## src/rtl/telemetry.sv

```systemverilog
// Periodic telemetry transmitter: snapshots batt/curr/torque on a fixed period and sends a framed 8N1 packet.
// Define TELEM_CHKSUM_EN to append a 9th byte holding the modular sum of bytes 2..7.
module telemetry #(
  parameter int FAST_SIM = 0,
  parameter int BAUD_DIV = 2604
) (
  input  logic        clk,
  input  logic        rst_n,
  input  logic [11:0] batt,
  input  logic [11:0] avg_curr,
  input  logic [11:0] avg_torque,
  output logic        TX,
  output logic        tx_busy
);
  typedef enum logic [1:0] {IDLE, START, DATA, STOP} state_e;

`ifdef TELEM_CHKSUM_EN
  localparam logic [3:0] LAST_BYTE = 4'd8;
`else
  localparam logic [3:0] LAST_BYTE = 4'd7;
`endif
  localparam logic [11:0] BAUD_LAST = 12'(BAUD_DIV - 1);

  state_e      state_q, state_d;
  logic [19:0] pcnt_q;
  logic [11:0] baud_q, baud_d;
  logic [2:0]  bit_q, bit_d;
  logic [3:0]  byte_q, byte_d;
  logic [11:0] batt_q, curr_q, torq_q;
  logic        tx_q, tx_d, busy_q;
  logic        trig, cap;
  logic [7:0]  cur_byte;

  // Period keeps running through packets; overlapping triggers are simply ignored by the FSM.
  assign trig = (FAST_SIM != 0) ? (&pcnt_q[13:0]) : (&pcnt_q);

`ifdef TELEM_CHKSUM_EN
  logic [7:0] chksum;
  assign chksum = {4'h0, batt_q[11:8]} + batt_q[7:0] + {4'h0, curr_q[11:8]} + curr_q[7:0]
                + {4'h0, torq_q[11:8]} + torq_q[7:0];
`endif

  always_comb begin
    cur_byte = 8'h00;
    case (byte_q)
      4'd0: cur_byte = 8'hAA;
      4'd1: cur_byte = 8'h55;
      4'd2: cur_byte = {4'h0, batt_q[11:8]};
      4'd3: cur_byte = batt_q[7:0];
      4'd4: cur_byte = {4'h0, curr_q[11:8]};
      4'd5: cur_byte = curr_q[7:0];
      4'd6: cur_byte = {4'h0, torq_q[11:8]};
      4'd7: cur_byte = torq_q[7:0];
`ifdef TELEM_CHKSUM_EN
      4'd8: cur_byte = chksum;
`endif
      default: cur_byte = 8'h00;
    endcase
  end

  always_comb begin
    state_d = state_q;
    baud_d  = baud_q;
    bit_d   = bit_q;
    byte_d  = byte_q;
    cap     = 1'b0;
    tx_d    = 1'b1;
    case (state_q)
      IDLE: if (trig) begin
        state_d = START;
        baud_d  = '0;
        bit_d   = '0;
        byte_d  = '0;
        cap     = 1'b1;
      end
      START: if (baud_q == BAUD_LAST) begin
        state_d = DATA;
        baud_d  = '0;
        bit_d   = '0;
      end else baud_d = baud_q + 12'd1;
      DATA: if (baud_q == BAUD_LAST) begin
        baud_d = '0;
        if (bit_q == 3'd7) state_d = STOP;
        else bit_d = bit_q + 3'd1;
      end else baud_d = baud_q + 12'd1;
      STOP: if (baud_q == BAUD_LAST) begin
        baud_d = '0;
        if (byte_q == LAST_BYTE) state_d = IDLE;
        else begin
          state_d = START;
          byte_d  = byte_q + 4'd1;
        end
      end else baud_d = baud_q + 12'd1;
      default: state_d = IDLE;
    endcase
    // TX is registered from the next state so the line moves on the same edge as the FSM.
    case (state_d)
      START:   tx_d = 1'b0;
      DATA:    tx_d = cur_byte[bit_d];
      default: tx_d = 1'b1;
    endcase
  end

  always_ff @(posedge clk or negedge rst_n) begin
    if (!rst_n) begin
      state_q <= IDLE;
      pcnt_q  <= '0;
      baud_q  <= '0;
      bit_q   <= '0;
      byte_q  <= '0;
      batt_q  <= '0;
      curr_q  <= '0;
      torq_q  <= '0;
      tx_q    <= 1'b1;
      busy_q  <= 1'b0;
    end else begin
      state_q <= state_d;
      pcnt_q  <= pcnt_q + 20'd1;
      baud_q  <= baud_d;
      bit_q   <= bit_d;
      byte_q  <= byte_d;
      tx_q    <= tx_d;
      busy_q  <= (state_d != IDLE);
      if (cap) begin
        batt_q <= batt;
        curr_q <= avg_curr;
        torq_q <= avg_torque;
      end
    end
  end

  assign TX      = tx_q;
  assign tx_busy = busy_q;
endmodule

```

## config.mk

```make
export PLATFORM = asap7
export DESIGN_NAME = telemetry
export DESIGN_NICKNAME = d
export VERILOG_FILES = /design/src/rtl/telemetry.sv
export SDC_FILE = /design/constraint.sdc
export NUM_CORES = 1
export LEC_CHECK = 0
export CAP_MARGIN = 0
export CORE_MARGIN = 2
export CORE_UTILIZATION = 55
export CORNER = BC
export CTS_BUF_LIST = BUFx8_ASAP7_75t_R
export DETAILED_ROUTE_END_ITERATION = 7
export DONT_BUFFER_PORTS = 1
export GPL_ROUTABILITY_DRIVEN = 0
export GPL_TIMING_DRIVEN = 1
export PLACE_DENSITY = 0.81
export SLEW_MARGIN = 20
export SYNTH_ARGS = -nofsm -noshare
export SYNTH_HDL_FRONTEND = slang
export SYNTH_SLANG_ARGS = --single-unit
```

## constraint.sdc

```tcl
# times in ps, capacitances in fF
create_clock -name clk -period 580 [get_ports clk]
set_input_delay 116 -clock clk [delete_from_list [all_inputs] [get_ports clk]]
set_output_delay 116 -clock clk [all_outputs]
set_load 1 [all_outputs]
```

Yosys cells after proc, flatten, opt, wreduce, memory -nomap -nowiden
Index checks and enable logic that the tools add are counted.
{ "op_classes": {"n_reduce_logical": 7, "mux": 25, "eq_ne": 17, "addsub": 4, "order_cmp": 1} }
{ "op_table": {"columns": ["operator", "n"], "rows": [
  ["$pmux 8 s8", 1],
  ["$mux 12", 2],
  ["$pmux 12 s2", 1],
  ["$add 20x1->20 const B", 1],
  ["$reduce_and 20->1", 1],
  ["$eq 4x3->1 const B", 4],
  ["$add 12x1->12 const B", 1],
  ["$eq 12x12->1 const B", 1],
  ["$mux 3", 4],
  ["$mux 4", 3],
  ["$mux 2", 5],
  ["$pmux 3 s3", 1],
  ["$eq 4x2->1 const B", 2],
  ["$pmux 2 s4", 1],
  ["$pmux 4 s2", 1],
  ["$eq 2x2->1 const B", 3],
  ["$ne 2x2->1 const B", 3],
  ["$add 4x1->4 const B", 1],
  ["$eq 2x1->1 const B", 2],
  ["$eq 4x1->1 const B", 1],
  ["$logic_not 4->1", 1],
  ["$lt 3x4->1 const B", 1],
  ["$mux 1", 4],
  ["$reduce_and 4->1", 1],
  ["7 further kinds", 8]
]} }
{ "word_totals": {"reg_bits": 79} }

Longest topological paths before layout
Gate-level depths: netlist (run 1).
{ "logic_depth": {"ltp_word": 7, "mapped_depth": 10} }

Least setup slack after synthesis (run 1)
No wires, ideal clock.
{ "synth_timing": {"kind": "register to register", "start": "register pcnt_q[0]", "end": "register tx_q, in the netlist TX", "path_slack_ps": 294.4, "required_ps": 574.1, "path_buffers": 1, "period_less_slack_ps": 285.6, "t_arrival_ps": 279.7, "stages_incl_launch_ff": 10, "cell_sequence": "DFFASRHQNx1 > OR4x2 > OR5x1 > BUFx6f > OR3x2 > OAI21x1 > AND3x1 > AOI211x1 > OR5x1 > OA211x2"} }
{ "synth_between": {"elab_chain_len": 6, "word_cells_on_any_way": 10, "classes_between": "eq/ne: 2; mux: 7; reduce/logical: 1"} }
{ "synth_lines": {"columns": ["element", "line", "rtl"], "rows": [
  ["start, declared", "25", "logic [19:0] pcnt_q;"],
  ["start signal, assigned", "118", "pcnt_q <= pcnt_q + 20'd1;"],
  ["$reduce_and 20->1 *", "35", "assign trig = (FAST_SIM != 0) ? (&pcnt_q[13:0]) : (&pcnt_q);"],
  ["$mux 3", "69", "IDLE: if (trig) begin"],
  ["$pmux 3 s3", "68", "case (state_q)"],
  ["$bmux 1 s3", "99", "DATA: tx_d = cur_byte[bit_d];"],
  ["$mux 1 (not written as such)", "99", null],
  ["$pmux 1 s2 *", "97", "case (state_d)"],
  ["named net tx_d", "30", "logic tx_q, tx_d, busy_q;"],
  ["end signal, assigned", "122", "tx_q <= tx_d;"],
  ["end, declared", "30", null]
]} }
Mark *: on every way through the listed nets, which the timed path passes. The rest lies on a longest branch. The select of a mux whose other input is x is not followed.
A chain may end at the register's enable or synchronous reset.

Worst setup path in the final report (run 1)
{ "layout_timing": {"start": "register pcnt_q[0]", "end": "register baud_q[7]"} }
{ "layout_between": {"elab_chain_len": 2} }
{ "layout_lines": {"columns": ["element", "line", "rtl"], "rows": [
  ["$reduce_and 20->1", "35", null],
  ["$ne 2x2->1 (no line)", null, null],
  ["end signal, assigned", "119", "baud_q <= baud_d;"],
  ["end, declared", "26", "logic [11:0] baud_q, baud_d;"]
]} }
No other way between the ends.

==> results of run 1 <==
sequential cells by signal (all words and copies together) (netlist names):
register and flops:
baud_q 12, state_q 2, TX 1, torq_q 12, pcnt_q 20, bit_q 3
curr_q 12, batt_q 12, tx_busy 1, byte_q 4
synth_stat cells, types with 4 or more instances:
library cell and instances:
OA22x2 7, OR3x4 4, OR4x1 13, NAND2x1 44, AND4x1 5, OR5x1 5, OR2x2 13, INVx1 27
OR3x1 20, AND3x1 6, NOR2x1 12, AND2x2 14, AO21x1 25, AOI21x1 8, OAI21x1 10, OA21x2 41
OR3x2 6, BUFx2 15, OA211x2 12, XOR2x2 16, DFFASRHQNx1 79
routing by layer:
layer | global-route usage, % | part of all wire, % | vias to the layer above | wire [µm]
M1 | - | - | 1470 | -
M2 | 14.0 | 38 | 2241 | 407
M3 | 11.8 | 48 | 253 | 523
M4 | 2.46 | 10 | 35 | 108
M5 | 2.56 | 4.2 | 0 | 45
M6 | 0 | 0 | 0 | 0
M7 | 0 | 0 | - | 0
worst reg2reg max path, stage delays in order, from the launching register on:
cell	delay (ps)
DFFASRHQNx1	54
OR4x2	45
OR5x1	54
OR3x2	57
BUFx3	58
OA211x2	72
AO21x1	17
where the power goes:
part,switching [mW],internal (mW),leakage [nW]
sequential,0.000510,0.117,8.06
combinational,0.00520,0.000489,24.0
clock,0.0768,0.0754,1.68
final timing paths:
| check | start | to | slack, ps | depth (start not counted) |
|---|---|---|---|---|
| max | pcnt_q[0] | baud_q[7] | 220 | 6 |
| min | curr_q[10] | curr_q[10] | 41 | 1 |
| max reg2reg | pcnt_q[0] | baud_q[7] | 220 | 6 |
| min reg2reg | curr_q[10] | curr_q[10] | 41 | 1 |
| max in group asynchronous | rst_n | TX | 498 | 0 |
| min in group asynchronous | rst_n | baud_q[8] | 56 | 0 |
area by class of cell:
cell class                      instances  area share [%]
Sequential cell                        79            43.9
Timing Repair Buffer                    1           0.128
Tie cell                               79            5.07
Clock inverter                          7           0.706
Inverter                               27            1.73
Multi-Input combinational cell        279            42.9
Tap cell                               76            3.25
Clock buffer                            9            2.31
kinds of logic after synthesis:
| kind of cell | count (synthesis) | synth area share [%] |
|---|---|---|
| other cells | 1 | 0.0707 |
| buf+inv | 45 | 4.29 |
| simple gates | 151 | 23.1 |
| compound gates | 110 | 19.5 |
| xor+xnor | 18 | 4.66 |
| flops | 79 | 48.4 |
==> out/qor.txt, run 1 <==
Synth Flop Type: DFFASRHQNx1
gr usage total: 6.25%
starting density of the core: 57.3%
crit path kind: flip-flop to flip-flop
Slew @ Worst Pin: 140 ps
Vias/cell: 7.18
critical path capture point type: flip-flop
Fmax: 2780 MHz
commonest non-fill, non-tap cells in the layout: DFFASRHQNx1 (79), TIEHIx1 (79), NAND2x1 (44)
first-pass GRT wire length: 1750 µm
die width: 14.6 µm
post-detail-place hpwl: 798 µm
Slew Viols, Final: 0
library cells used by synthesis: 37
Hold Vio Cnt, Final: 0
PwrDens: 4040 nW/µm²
H-tree depth: 3
Fin Setup TNS: 0 ps
share of post-route cells with drive strength above 1: 28.7%
startpoint class of the critical path: flip-flop
Cells after DPL: 541
# fillers: 544
Max-slew headroom: 56.4%
pre-CTS WS: 226 ps
vias: 3999
Yosys top cell area share: 48.4%
CTS buffer count: 9
Gate Count Post-Synth: 404
top post-synthesis cells by area: DFFASRHQNx1 (48%), OA21x2 (6.8%), NAND2x1 (6.2%), XOR2x2 (4.1%), AO21x1 (3.5%)
status: finished, final reports clean
Setup Buffers After CTS: 0
routed len/inst: 1.95 µm
WHS: 40.6 ps
worst hold path type: flip-flop to flip-flop
Synth Register Bits: 79
clock transition time at the flip-flop clock pins of the worst setup and hold paths: 12 ps
Clock Sinks: 79
synth warn: 1
Layout Skew: 2.83 ps
clock buffer depth: 2
Synth Cell Area: 61.9 µm²
Final ANT Viol Nets: 0
worst skew pair latency: 41 ps
fin cells: 557
final WL: 1080 µm
Post-synth ARST share: 100%
DIE AREA: 213 µm²
Pre-antenna DRT Iters: 3
CP peak stage delay: 56 ps
core area: 108 µm²
Port Buf Inserts: 0
Post-CTS Resized: 0
CP cell instances: OR4x2, OR5x1, OR3x2, BUFx3, OA211x2, AO21x1
Final min period: 360 ps
Post-layout nets: 514
root buffer cell: BUFx8
critical path's top delay family: simple AND/OR/NAND/NOR gates
dominant cell type by area after synthesis: DFFASRHQNx1
VDD IR max: 1890 µV
CTS tree: built
fin area: 68.2 µm²
DRC: 0
Hold-fix buffers, CTS: 0
Pwr Total: 275 µW
largest net degree at the start of global routing: 80
drt initial violations: 163
die extent in y: 14.6 µm
Worst EP arrival: 397 ps
Slowest cell on crit path: OR3x2
number of top-level pins: 40
crit-path max FO: 56
Mean Syn Cell Area: 0.153 µm²
total congestion overflow: 0
register area share after synthesis: 48.4%
vias in the first global route: 3651
Leak: 33.7 nW
dpl cell area: 66.1 µm²
Sequential cell area: 29.9 µm²
RSZ-0062 raised after global routing: false
Final Cycle Share: 62.1%
Crit path required time: 617 ps
maxcap violations: 0
Multi-input gate area: 29.2 µm²
Setup WS post-layout: 220 ps
Layout area overhead: 10.2%
Rows: 38
WP buf/inv: 1
diode count: 0
final core utilization: 63.1%
setup violators final: 0
No activity file was read; power rests on OpenSTA's default activity.
==> run 2, diff against run 1 <==
Settings changed: ABC_AREA set to 1.
Clock period 580 ps to 360 ps, I/O delays scaled along.
==> out/qor.txt, run 2 <==
diode count: 0 (unchanged)
final core utilization: 62.9% (-0.23 points)
PwrDens: 6260 nW/µm² (+55%)
largest net degree at the start of global routing: 80 (unchanged)
Post-synth ARST share: 100% (unchanged)
Post-layout nets: 574 (+12%)
Crit path required time: 387 ps (-230 ps)
drt initial violations: 108 (-34%)
vias: 4038 (+0.98%)
Switching Share: 29.0% (-0.99 points)
die width: 14.8 µm (+1.4%)
Fin Setup TNS: 0 ps (unchanged)
status: finished, final reports clean
Layout Skew: 3.22 ps (+0.386 ps)
Slew @ Worst Pin: 99.4 ps (-40.3 ps)
CTS tree: built
Leak: 35.0 nW (+3.8%)
Slew Viols, Final: 0 (unchanged)
setup violators final: 0 (unchanged)
number of top-level pins: 40 (unchanged)
Sw Pwr: 129 µW (+56%)
Pre-antenna DRT Iters: 4 (+1)
library cells used by synthesis: 37 (unchanged)
VDD IR max: 2940 µV (+55%)
Logic pwr share: 1.8% (-0.3 points)
Port Buf Inserts: 0 (unchanged)
DRC: 0 (unchanged)
post-detail-place hpwl: 842 µm (+5.6%)
Yosys top cell area share: 46.6% (-1.8 points)
Layout area overhead: 10.8%
CP cell instances: AND2x2, NAND2x1, BUFx6f, OA21x2
root buffer cell: BUFx8
clock buffer depth: 2 (unchanged)
Final ANT Viol Nets: 0 (unchanged)
worst hold path type: input port to async pin
Routed M2 length: 389 µm (-4.4%)
Hold-fix buffers, CTS: 0 (unchanged)
Setup Buffers After CTS: 0 (unchanged)
top post-synthesis cells by area: DFFASRHQNx1 (47%), NAND2x1 (6.5%), NOR2x1 (5.7%), AO21x1 (5.4%), AND3x1 (4.9%)
Max-slew headroom: 68.9% (+13 points)
Final min period: 268 ps (-92.1 ps)
clock transition time at the flip-flop clock pins of the worst setup and hold paths: 13 ps (about the same)
crit-path max FO: 39 (-30%)
final WL: 1100 µm (+1.3%)
Post-synth top cells: DFFASRHQNx1 (79), INVx1 (67), NAND2x1 (48)
critical path capture point type: flip-flop
total congestion overflow: 0 (unchanged)
WP buf/inv: 1 (unchanged)
Synth Flop Type: DFFASRHQNx1
register area share after synthesis: 46.6% (-1.8 points)
Worst EP arrival: 295 ps (-102 ps)
count leader, synth: DFFASRHQNx1
die extent in y: 14.8 µm (+1.4%)
share of total power in sequential cells: 41.2% (-1.5 points)
startpoint class of the critical path: flip-flop
maxcap violations: 0 (unchanged)
Rows: 39 (+2.6%)
Gate Count Post-Synth: 459 (+14%)
gr usage total: 6.36% (+0.11 points)
worst skew pair latency: 41 ps (about the same)
vias in the first global route: 3753 (+2.8%)
Clock Sinks: 79 (unchanged)
core area: 113 µm² (+4.7%)
Slowest cell on crit path: DFFASRHQNx1
Final Cycle Share: 74.4% (+12 points)
crit path kind: flip-flop to flip-flop
CP peak stage delay: 62 ps (+5 ps)
commonest non-fill, non-tap cells in the layout: DFFASRHQNx1 (79), TIEHIx1 (79), INVx1 (67)
Fmax: 3730 MHz (+34%)
Hold Vio Cnt, Final: 0 (unchanged)
synth warn: 1 (unchanged)
Largest register FFs: 20 (unchanged)
most flop-heavy register: pcnt_q
RSZ-0062 raised after global routing: false
CTS buffer count: 9 (unchanged)
Int Pwr: 316 µW (+64%)
Vias/cell: 6.52 (-9.1%)
Synth Register Bits: 79 (unchanged)
critical path's top delay family: simple AND/OR/NAND/NOR gates
share of post-route cells with drive strength above 1: 18.1% (-11 points)
Post-CTS Resized: 0 (unchanged)
starting density of the core: 56.8% (-0.53 points)
DIE AREA: 219 µm² (+2.7%)
dominant cell type by area after synthesis: DFFASRHQNx1
routed len/inst: 1.77 µm (-8.9%)
Mean Syn Cell Area: 0.140 µm² (-8.7%)
first-pass GRT wire length: 1790 µm (+1.9%)
H-tree depth: 3 (unchanged)
clock power share: 57.0% (+1.7 points)
M3 WL: 525 µm (+0.38%)
Synth Cell Area: 64.2 µm² (+3.8%)
WL M4: 121 µm (+12%)
==> run 2: cells by family (layout without fill, tap and decap cells) <==
group                  Yosys count  count (layout)  synth area share, %
XOR/XNOR                        17              17                 4.25
other                            1              79               0.0681
buffers and inverters           90              94                 7.31
flip-flops                      79              79                 46.6
AND/OR/NAND/NOR                169             169                 24.8
AO/OA/AOI/OAI                  103             103                 16.9
==> run 2: layer usage <==
metal,global-route usage [%],up-vias,part of all wire (%)
M7,0,-,0
M5,3.29,0,5.6
M6,0,0,0
M2,13.9,2215,35
M4,2.16,36,11
M1,-,1548,-
M3,12.0,239,48
==> run 2: power groups by stage <==
stage               logic, mW  clock network [mW]  registers [mW]
global route          0.00882               0.266           0.183
detailed placement    0.00759                   0           0.188
CTS                   0.00759               0.256           0.184
floorplan             0.00759                   0           0.188
finish                0.00801               0.254           0.184
global placement      0.00759                   0           0.188
==> run 2: path summary, 6_finish.rpt <==
check	startpoint	end	slack, ps	depth (start not counted)
max	state_q[1]	torq_q[5]	92	4
min	rst_n	tx_busy	15	0
max reg2reg	state_q[1]	torq_q[5]	92	4
min reg2reg	pcnt_q[0]	pcnt_q[0]	39	0
max in group asynchronous	rst_n	pcnt_q[10]	315	0
min in group clk	batt[5]	batt_q[5]	33	1
==> run 2: final cells by class <==
class | instances | area [µm²]
tap | 78 | 2.27
timing repair buffer | 2 | 0.233
multi-input combinational | 289 | 29.5
inverter | 76 | 3.54
tie | 79 | 3.46
clock buffer | 10 | 1.75
fill | 570 | 42.0
clock inverter | 6 | 0.423
sequential | 79 | 29.9
==> run 2: metrics by stage <==
step | instance area, µm² | power (mW) | hold WS, ps | setup slack (ps) | instances
after floorplan | 67.6 | 0.196 | 38.8 | 135 | 537
after global routing | 71.2 | 0.458 | 13.5 | 82.6 | 619
after global placement | 69.0 | 0.196 | 40.3 | 109 | 603
final | 71.2 | 0.445 | 14.7 | 92.1 | 619
after CTS | 71.2 | 0.447 | 14.2 | 105 | 619
after detailed placement | 69.0 | 0.196 | 40.9 | 107 | 603
==> run 3, diff against run 2 <==
Settings changed: ABC_AREA 1 to 0.
Clock period 360 ps to 250 ps, I/O delays scaled along.
==> out/qor.txt, run 3 (synthesized netlist as in run 1, its figures left out) <==
cells on worst reg2reg path: 8 (+4)
RSZ-0062 raised after global routing: true
Layout Skew: 2.37 ps (-0.845 ps)
Pre-antenna DRT Iters: 4 (unchanged)
cell depth of the worst hold path: 2
first-pass GRT wire length: 1840 µm (+3.0%)
CP cell instances: OR4x1, OR5x1, OR3x2, OAI21x1, AND3x1, AOI211x1, OR5x1, OA211x2
Vias/cell: 6.90 (+5.7%)
failing checks: negative setup slack
starting density of the core: 57.3% (+0.53 points)
critical path capture point type: flip-flop
clock transition time at the flip-flop clock pins of the worst setup and hold paths: 13 ps (about the same)
clock buffer depth: 2 (unchanged)
routed len/inst: 1.87 µm (+5.5%)
die extent in y: 14.6 µm (-1.3%)
r2r endpoint: TX
Max-slew headroom: 48.2% (-21 points)
Final Cycle Share: 103% (+29 points)
status: finished, violations left
Slew @ Worst Pin: 166 ps (+66.5 ps)
Worst EP arrival: 294 ps (about the same)
DIE AREA: 213 µm² (-2.7%)
worst skew pair latency: 41 ps (about the same)
die width: 14.6 µm (-1.3%)
Hold EP: batt_q[2]
CTS tree: built
Largest register FFs: 20 (unchanged)
Final min period: 258 ps (-9.71 ps)
startpoint class of the critical path: flip-flop
crit path kind: flip-flop to flip-flop
fin area: 72.7 µm² (+2.2%)
PwrDens: 9380 nW/µm² (+50%)
most flop-heavy register: pcnt_q
diode count: 0 (unchanged)
commonest non-fill, non-tap cells in the layout: DFFASRHQNx1 (79), TIEHIx1 (79), NAND2x1 (44)
Crit path required time: 286 ps (-101 ps)
CTS buffer count: 9 (unchanged)
# fillers: 558 (-2.1%)
cell mode on critical path: OR5x1
Port Buf Inserts: 0 (unchanged)
HP Start: batt[2]
total congestion overflow: 0 (unchanged)
Fmax: 3870 MHz (+3.8%)
Setup WS post-layout: -8.22 ps (-100 ps)
final WL: 1130 µm (+2.5%)
final core utilization: 67.3% (+4.4 points)
drt initial violations: 115 (+6.5%)
share of post-route cells with drive strength above 1: 35.0% (+17 points)
H-tree depth: 3 (unchanged)
largest net degree at the start of global routing: 80 (unchanged)
Slew Viols, Final: 0 (unchanged)
reg-to-reg slack, setup: -8 ps (-100 ps)
Multi-input gate area: 29.3 µm² (-0.94%)
Hold Vio Cnt, Final: 0 (unchanged)
gr usage total: 6.50% (+0.14 points)
number of top-level pins: 40 (unchanged)
VDD IR max: 3930 µV (+34%)
Rows: 38 (-2.6%)
Clock Sinks: 79 (unchanged)
Sequential cell area: 29.9 µm² (unchanged)
Layout area overhead: 17.5%
Leak: 41.1 nW (+18%)
DRC: 0 (unchanged)
dpl cell area: 69.9 µm² (+1.3%)
maxcap violations: 0 (unchanged)
crit-path max FO: 4 (-90%)
WHS: 8.38 ps (-6.30 ps)
worst hold path type: input port to flip-flop
post-detail-place hpwl: 845 µm (+0.38%)
root buffer cell: BUFx8
core area: 108 µm² (-4.5%)
Post-layout nets: 558 (-2.8%)
FF-to-FF Start: pcnt_q[4]
Final ANT Viol Nets: 0 (unchanged)
setup violators final: 5 (+5)
vias in the first global route: 3876 (+3.3%)
vias: 4146 (+2.7%)
Slowest cell on crit path: DFFASRHQNx1
CP peak stage delay: 43 ps (-19 ps)
-- run 3: changes by cell type in the layout (fill, tap and decap cells not counted), moves of 10 or more --
cell / before / now
AND3x1: 36 / 6
AO21x1: 40 / 25
BUFx3: 1 / 39
INVx1: 67 / 27
NOR2x1: 42 / 12
OA211x2: 1 / 12
OA21x2: 20 / 41
OR2x2: 3 / 13
OR3x1: 1 / 19
-- run 3: repair_timing --
item	4_1_cts	5_1_grt
hold endpoints to repair	79	0
pin swaps	1	3
setup buffers	0	2
hold buffers	1	0
endpoints found under the setup margin	2	20
-- run 3: how the worst max path moves through the flow --
stage | startpoint | end | slack (ps) | cells past startpoint
2_1_floorplan | pcnt_q[0] | TX | -25 | 9
3_3_place_gp | pcnt_q[4] | TX | -1 | 8
3_5_place_dp | pcnt_q[4] | TX | -7 | 8
4_1_cts | pcnt_q[7] | TX | -8 | 8
5_1_grt | pcnt_q[4] | TX | -13 | 8
6_report | pcnt_q[4] | TX | -8 | 8
-- run 3: report_power, final --
| part | switching [mW] | total (mW) | internal, mW |
|---|---|---|---|
| clock network | 0.178 | 0.387 | 0.208 |
| logic | 0.0209 | 0.0231 | 0.00213 |
| registers | 0.00109 | 0.273 | 0.272 |
-- run 3: cell type report --
cell class	instances	share of cell area, %
Tie cell	79	4.75
Clock buffer	11	2.65
Timing Repair Buffer	45	6.01
Tap cell	76	3.05
Multi-Input combinational cell	279	40.2
Inverter	27	1.62
Sequential cell	79	41.2
Clock inverter	5	0.521
-- run 3: worst max-delay path, delay by kind of cell (launching register included) --
kind	cells	cell delay (ps)
DFF	1	43
and+or+nand+nor	5	157
AOI/OAI and AO/OA	3	52
-- run 3: per-layer routing --
metal / wire, µm / track usage (%) / share of wire [%]
M4: 127 / 3.18 / 11
M7: 0 / 0 / 0
M5: 31 / 1.89 / 2.8
M2: 391 / 13.4 / 35
M6: 0 / 0 / 0
M3: 574 / 13.3 / 51
-- run 3: metrics by stage --
| step | setup slack (ps) | std cells | power, mW | setup TNS (ps) |
|---|---|---|---|---|
| 6_report | -8.22 | 601 | 0.682 | -19.3 |
| 5_1_grt | -13.0 | 601 | 0.701 | -38.6 |
| 4_1_cts | -8.43 | 599 | 0.684 | -8.43 |
| 3_5_place_dp | -6.99 | 582 | 0.292 | -6.99 |
| 3_3_place_gp | -1.07 | 582 | 0.292 | -1.07 |
| 2_1_floorplan | -25.0 | 482 | 0.292 | -32.3 |
